[config.mk]
export PLATFORM = ihp-sg13g2
export DESIGN_NAME = abcd_pulse_seq_flat
export DESIGN_NICKNAME = d
export VERILOG_FILES = /design/src/rtl/abcd_pulse_seq_if.sv /design/src/rtl/abcd_pulse_seq.sv /design/src/flat_wrapper.sv
export SDC_FILE = /design/constraint.sdc
export NUM_CORES = 1
export LEC_CHECK = 0
export BUFFER_PORTS_ARGS = -buffer_cell sg13g2_buf_4
export CELL_PAD_IN_SITES_DETAIL_PLACEMENT = 1
export CELL_PAD_IN_SITES_GLOBAL_PLACEMENT = 2
export CORE_ASPECT_RATIO = 1.75
export CORE_MARGIN = 22
export CORE_UTILIZATION = 43
export DETAILED_ROUTE_END_ITERATION = 8
export GPL_ROUTABILITY_DRIVEN = 0
export PLACE_DENSITY = 0.92
export SLEW_MARGIN = 10
export SYNTH_ARGS = -nofsm -noshare
export SYNTH_HDL_FRONTEND = slang
export SYNTH_SLANG_ARGS = --single-unit
[constraint.sdc]
create_clock -name clk -period 5.4 [get_ports clk]
set_input_delay 0.54 -clock clk [delete_from_list [all_inputs] [get_ports clk]]
set_output_delay 0.54 -clock clk [all_outputs]
set_load 0.03 [all_outputs]
[src/rtl/abcd_pulse_seq_if.sv]
// abcd_pulse_seq_if
// Bundle between the command decoder (master) and the ABCD pulse sequencer (slave).
// master drives: en, the four channel delays, duty_cycle, sub_clk_feq, sub_clk_scl.
// master receives: out_a..out_d, period_start, busy.
interface abcd_pulse_seq_if #(
   parameter int CW = 16
);
   logic          en;
   logic [CW-1:0] delay_set_a;
   logic [CW-1:0] delay_set_b;
   logic [CW-1:0] delay_set_c;
   logic [CW-1:0] delay_set_d;
   logic [CW-1:0] duty_cycle;
   logic [CW-1:0] sub_clk_feq;
   logic [CW-1:0] sub_clk_scl;
   logic          out_a;
   logic          out_b;
   logic          out_c;
   logic          out_d;
   logic          period_start;
   logic          busy;

   modport master (
      output en, delay_set_a, delay_set_b, delay_set_c, delay_set_d,
             duty_cycle, sub_clk_feq, sub_clk_scl,
      input  out_a, out_b, out_c, out_d, period_start, busy
   );

   modport slave (
      input  en, delay_set_a, delay_set_b, delay_set_c, delay_set_d,
             duty_cycle, sub_clk_feq, sub_clk_scl,
      output out_a, out_b, out_c, out_d, period_start, busy
   );
endinterface

[src/rtl/abcd_pulse_seq.sv]
// abcd_pulse_seq
// Four-channel periodic pulse generator. A prescaler divides clk into ticks, a
// phase counter counts ticks over one period, and each channel is high while
// the phase lies inside [delay, delay+duty). Configuration is shadowed at LOAD
// and at every period wrap so mid-period register writes cannot glitch pulses.
// Ports:
//   clk   system clock
//   rstn  synchronous active-low reset
//   bus   slave side of abcd_pulse_seq_if (en + config words in, pulses out)
//
// state | meaning
// ------+-------------------------------------------------------------
// IDLE  | stopped, outputs low, counters at 0; waits for en
// LOAD  | one clk: capture shadows, zero counters, flag period_start
// RUN   | sequencing; shadows reloaded at every wrap
// STOP  | en dropped; finish the current period, then return to IDLE
module abcd_pulse_seq #(
   parameter int CW = 16
) (
   input  logic             clk,
   input  logic             rstn,
   abcd_pulse_seq_if.slave  bus
);
   localparam logic [1:0] S_IDLE = 2'd0;
   localparam logic [1:0] S_LOAD = 2'd1;
   localparam logic [1:0] S_RUN  = 2'd2;
   localparam logic [1:0] S_STOP = 2'd3;

   localparam logic [CW-1:0] ONE = CW'(1);

   logic [1:0]    state, state_nx;
   logic [CW-1:0] pre_cnt, pre_nx;
   logic [CW-1:0] ph, ph_nx;
   logic [CW-1:0] da_sh, db_sh, dc_sh, dd_sh;
   logic [CW-1:0] duty_sh, feq_sh, scl_sh;
   logic [CW-1:0] scl_eff, feq_eff;
   logic          tick, wrap, reload, ps_nx, running;

   // Window never wraps into the next period because ph stays below feq_eff.
   function automatic logic in_win(input logic [CW-1:0] p, input logic [CW-1:0] d,
                                   input logic [CW-1:0] w);
      return (p >= d) && ((p - d) < w);
   endfunction

   always_comb begin
      scl_eff  = (scl_sh == '0) ? ONE : scl_sh;
      feq_eff  = (feq_sh == '0) ? ONE : feq_sh;
      tick     = (pre_cnt == (scl_eff - ONE));
      wrap     = tick && (ph == (feq_eff - ONE));
      running  = (state == S_RUN) || (state == S_STOP);
      state_nx = state;
      pre_nx   = pre_cnt;
      ph_nx    = ph;
      reload   = 1'b0;
      ps_nx    = 1'b0;
      case (state)
         S_IDLE: begin
            pre_nx = '0;
            ph_nx  = '0;
            if (bus.en) state_nx = S_LOAD;
         end
         S_LOAD: begin
            pre_nx   = '0;
            ph_nx    = '0;
            reload   = 1'b1;
            ps_nx    = 1'b1;
            state_nx = S_RUN;
         end
         S_RUN, S_STOP: begin
            pre_nx = tick ? '0 : pre_cnt + ONE;
            if (tick) ph_nx = wrap ? '0 : ph + ONE;
            if (state == S_RUN)
               state_nx = bus.en ? S_RUN : S_STOP;
            else if (bus.en)
               state_nx = S_RUN;
            else if (wrap)
               state_nx = S_IDLE;
            // A wrap in STOP with en back high behaves like a RUN wrap.
            if (wrap && ((state == S_RUN) || bus.en)) begin
               reload = 1'b1;
               ps_nx  = 1'b1;
            end
         end
         default: state_nx = S_IDLE;
      endcase
   end

   always_ff @(posedge clk) begin
      if (!rstn) begin
         state            <= S_IDLE;
         pre_cnt          <= '0;
         ph               <= '0;
         da_sh            <= '0;
         db_sh            <= '0;
         dc_sh            <= '0;
         dd_sh            <= '0;
         duty_sh          <= '0;
         feq_sh           <= '0;
         scl_sh           <= '0;
         bus.out_a        <= 1'b0;
         bus.out_b        <= 1'b0;
         bus.out_c        <= 1'b0;
         bus.out_d        <= 1'b0;
         bus.period_start <= 1'b0;
         bus.busy         <= 1'b0;
      end else begin
         state   <= state_nx;
         pre_cnt <= pre_nx;
         ph      <= ph_nx;
         if (reload) begin
            da_sh   <= bus.delay_set_a;
            db_sh   <= bus.delay_set_b;
            dc_sh   <= bus.delay_set_c;
            dd_sh   <= bus.delay_set_d;
            duty_sh <= bus.duty_cycle;
            feq_sh  <= bus.sub_clk_feq;
            scl_sh  <= bus.sub_clk_scl;
         end
         // Decode uses the shadows of the period ph belongs to (pre-reload).
         bus.out_a        <= running && in_win(ph, da_sh, duty_sh);
         bus.out_b        <= running && in_win(ph, db_sh, duty_sh);
         bus.out_c        <= running && in_win(ph, dc_sh, duty_sh);
         bus.out_d        <= running && in_win(ph, dd_sh, duty_sh);
         bus.period_start <= ps_nx;
         bus.busy         <= (state_nx != S_IDLE);
      end
   end
endmodule

[src/flat_wrapper.sv]
// flat-port wrapper written by rule: the top's interface ports become plain ports
module abcd_pulse_seq_flat 
#(
   parameter int CW = 16
)
  (clk, rstn, bus_en, bus_delay_set_a, bus_delay_set_b, bus_delay_set_c, bus_delay_set_d, bus_duty_cycle, bus_sub_clk_feq, bus_sub_clk_scl, bus_out_a, bus_out_b, bus_out_c, bus_out_d, bus_period_start, bus_busy);
  abcd_pulse_seq_if #(.CW(CW)) bus_i ();
  input  logic clk;
  input  logic rstn;
  input wire logic [$bits(bus_i.en)-1:0] bus_en;
  input wire logic [$bits(bus_i.delay_set_a)-1:0] bus_delay_set_a;
  input wire logic [$bits(bus_i.delay_set_b)-1:0] bus_delay_set_b;
  input wire logic [$bits(bus_i.delay_set_c)-1:0] bus_delay_set_c;
  input wire logic [$bits(bus_i.delay_set_d)-1:0] bus_delay_set_d;
  input wire logic [$bits(bus_i.duty_cycle)-1:0] bus_duty_cycle;
  input wire logic [$bits(bus_i.sub_clk_feq)-1:0] bus_sub_clk_feq;
  input wire logic [$bits(bus_i.sub_clk_scl)-1:0] bus_sub_clk_scl;
  output wire logic [$bits(bus_i.out_a)-1:0] bus_out_a;
  output wire logic [$bits(bus_i.out_b)-1:0] bus_out_b;
  output wire logic [$bits(bus_i.out_c)-1:0] bus_out_c;
  output wire logic [$bits(bus_i.out_d)-1:0] bus_out_d;
  output wire logic [$bits(bus_i.period_start)-1:0] bus_period_start;
  output wire logic [$bits(bus_i.busy)-1:0] bus_busy;
  assign bus_i.en = bus_en;
  assign bus_i.delay_set_a = bus_delay_set_a;
  assign bus_i.delay_set_b = bus_delay_set_b;
  assign bus_i.delay_set_c = bus_delay_set_c;
  assign bus_i.delay_set_d = bus_delay_set_d;
  assign bus_i.duty_cycle = bus_duty_cycle;
  assign bus_i.sub_clk_feq = bus_sub_clk_feq;
  assign bus_i.sub_clk_scl = bus_sub_clk_scl;
  assign bus_out_a = bus_i.out_a;
  assign bus_out_b = bus_i.out_b;
  assign bus_out_c = bus_i.out_c;
  assign bus_out_d = bus_i.out_d;
  assign bus_period_start = bus_i.period_start;
  assign bus_busy = bus_i.busy;
  abcd_pulse_seq #(.CW(CW)) u_core (.clk(clk), .rstn(rstn), .bus(bus_i));
endmodule
==> reports/qor.yml <==
finish:
  drive_gt1_share_pct: 10.1
  antenna_cells: 0
  fin_nets: 1973
  syn2layout_area_growth_pct: 16.1
drt:
  wire_per_inst_um: 27.9
  ant_nets: 0
  wirelength_um: 52000
  via_count: 11400
  drtIter0Drc: 614
  route.detailed.drc: 0
  first_pass_iters: 5
  avgViaCountPerCell: 6.09
critical_path:
  rr_endpoint: "u_core.bus.out_a$_SDFF_PN0_"
  path_class: "register to register"
  r2r_start: "u_core.ph[0]$_SDFFE_PN0P_"
  cp-end-kind: "register"
  r2r_slack_ps: 1880
  crit_path_start_kind: "register"
  crit_fanout: 8
  reg2reg_depth: 17
  worstPathRequired_ps: 5580
  crit_arrival_ps: 3700
grt:
  antenna_found_initial: 0
  grt_use_total_pct: 9.06
  grt_pass1_wl_um: 80700
  grt_max_degree: 17
  grt_pass1_vias: 11700
  grt_overflow: 0
clock_tree:
  cts_resized: 0
  cts_buffer_depth: 3
  cts_sinks: 152
  numCtsBuffers: 49
  clock_latency_ps: 310
  path_clk_slew_ps: 20
  cts_tree: "built"
  postCtsSetupBuffers: 0
  cts-root-buf: "buf_16"
  cts_hold_buf: 0
  htreeDepth: 5
yosys:
  synth_comb_area_leader: "simple AND/OR/NAND/NOR gates"
  synth_xor_area_share_pct: 7.78
  synth_area_leaders: "dfrbpq_1, mux2_1, and2_1"
  synth_mux_area_share_pct: 9.58
  netlist_instances: 1643
  ys_seq_area_share_pct: 32.2
  syn_area_per_cell_um2: 14.1
  synth_largest_area_cell: "dfrbpq_1"
  syn_area_mm2: 0.0231
  ys_types: 40
  synth_warnings: 1
  yosys.area_share.simple_pct: 27.3
  synth.ff_latch_count: 152
  synth_compound_gate_area_share_pct: 12.9
  yosysTopAreaCellShare_pct: 32.2
sta:
  max_freq_mhz: 284
  post-route-min-period_ps: 3520
  finalHoldViolCount: 0
  worst_pin_slew_ps: 558
  fin_skew_ps: 19.4
  setup-violations-final: 0
  setup-tns-final_ps: 0
  finalCritPeriodShare_pct: 65.2
  relSlewSlack_pct: 77.7
  final_max_slew_viol_count: 0
  drv_fanout: 1
  rsz0062_at_grt: "no"
placed_design:
  dp_hpwl_um: 42400
  port_buffers: 120
run_status:
  status: "finished with violations"
  violations: "fanout limit"
flow_run:
  maxCapViolCount: 0
floorplanning:
  ios: 121
  floorplan.initialDensity_pct: 43.6
  num_rows: 80
  die_height_um: 351
  fp.dieArea_mm2: 0.0769
  tapCellCount: 0
  core_mm2: 0.0530
  fp.dieW_um: 219
hold_path:
  hold_start: "u_core.pre_cnt[7]$_SDFF_PP0_"
  whs_path_depth: 2
  hold_path_class: "register to register"
  holdPathEnd: "u_core.pre_cnt[7]$_SDFF_PP0_"
power:
  power.leakage_nw: 1620
  ir_drop_mv: 5.37
  power_density_mw_per_mm2: 174
  power_w: 0.00466
## synthesized netlist by cell type
library cell  count
dfrbpq_1        152
and2_1          137
mux2_1          120
nor2_1          120
buf_1           115
nand2_1         113
o21ai_1          99
a21oi_1          90
xnor2_1          79
inv_1            68
nand3_1          56
nand2b_1         55
nor2b_1          49
nor3_1           49
xor2_1           45
a221oi_1         41
buf_2            31
a21o_1           29
nor4_1           28
a22oi_1          25
buf_4            21
or2_1            21
buf_8            17
nand4_1          15
or3_1            14
or4_1             9
nor4_2            8
and3_1            7
nand3b_1          7
and4_1            6
a21oi_2           3
buf_16            3
inv_2             2
nor2_2            2
nor2b_2           2
and2_2            1
inv_4             1
mux4_1            1
nand2_2           1
tiehi             1
## worst max-delay path, cell delays in order, from the launching register on
cell	delay (ps)
dfrbpq_1	180
buf_1	150
buf_1	200
nor2b_2	80
a221oi_1	300
o21ai_1	260
nand4_1	150
nand2_2	90
a22oi_1	310
xnor2_1	260
a221oi_1	230
a22oi_1	160
nand3_1	100
nand4_1	340
nor4_1	240
nor4_1	120
a221oi_1	140
and2_1	110
## worst max-delay path by stage
stage | startpoint | to | slack (ps)
6_report | u_core.ph[0]$_SDFFE_PN0P_ | u_core.bus.out_a$_SDFF_PN0_ | 1880
3_3_place_gp | u_core.feq_sh[2]$_SDFFE_PN0P_ | u_core.duty_sh[8]$_SDFFE_PN0P_ | 1980
4_1_cts | u_core.feq_sh[2]$_SDFFE_PN0P_ | u_core.duty_sh[7]$_SDFFE_PN0P_ | 1890
3_5_place_dp | u_core.feq_sh[2]$_SDFFE_PN0P_ | u_core.da_sh[8]$_SDFFE_PN0P_ | 1930
5_1_grt | u_core.feq_sh[2]$_SDFFE_PN0P_ | u_core.db_sh[6]$_SDFFE_PN0P_ | 1570
2_1_floorplan | u_core.scl_sh[11]$_SDFFE_PN0P_ | u_core.ph[15]$_SDFFE_PN0P_ | 2780
## where the power goes
group | internal [W] | switching (W) | total, W
logic | 0.000529 | 0.000574 | 0.00110
registers | 0.00166 | 0.0000924 | 0.00175
clock network | 0.00132 | 0.000483 | 0.00180
## stage by stage
step | setup slack, ps | hold WS (ps) | utilization, % | std cells | instance area [µm²]
2_1_floorplan | 2780 | 327 | - | 1794 | 24200
3_3_place_gp | 1980 | 348 | 46.4 | 1807 | 24600
3_5_place_dp | 1930 | 358 | 46.4 | 1807 | 24600
4_1_cts | 1890 | 365 | 50.7 | 1864 | 26800
5_1_grt | 1570 | 381 | 50.7 | 1864 | 26800
6_report | 1880 | 360 | 50.7 | 1864 | 26800
## cell type report
type	count	area [µm²]
sequential	152	7450
clock inverter	8	43.5
inverter	71	396
timing repair buffer	200	2320
multi-input combinational	1232	13300
fill	3711	26100
tie	152	1100
clock buffer	49	2220
## cells by family (layout without fill, tap and decap cells)
kind of cell / Yosys count / in the layout
AO/OA/AOI/OAI: 287 / 287
multiplexers: 121 / 121
other: 1 / 152
flip-flops: 152 / 152
XOR/XNOR: 124 / 124
buffers and inverters: 258 / 328
AND/OR/NAND/NOR: 700 / 700
## routing by layer
layer	part of all wire, %	wire (µm)	GRT usage, %	vias up
Metal5	0	0	0	-
Metal4	3.6	1860	0.253	0
Metal3	37	19000	11.9	232
Metal2	60	31100	25.8	5179
Metal1	-	-	-	5939
## cells in the final DEF (no fill, tap or decap), types with 76 or more instances in the layout
| cell type | Yosys | final |
|---|---|---|
| buf_4 | 21 | 120 |
| mux2_1 | 120 | 120 |
| xnor2_1 | 79 | 79 |
| a21oi_1 | 90 | 90 |
| inv_1 | 68 | 76 |
| dfrbpq_1 | 152 | 152 |
| tiehi | 1 | 152 |
| buf_1 | 115 | 80 |
| nor2_1 | 120 | 120 |
| nand2_1 | 113 | 113 |
| and2_1 | 137 | 137 |
| o21ai_1 | 99 | 99 |
No activity file was read; power rests on OpenSTA's default activity.
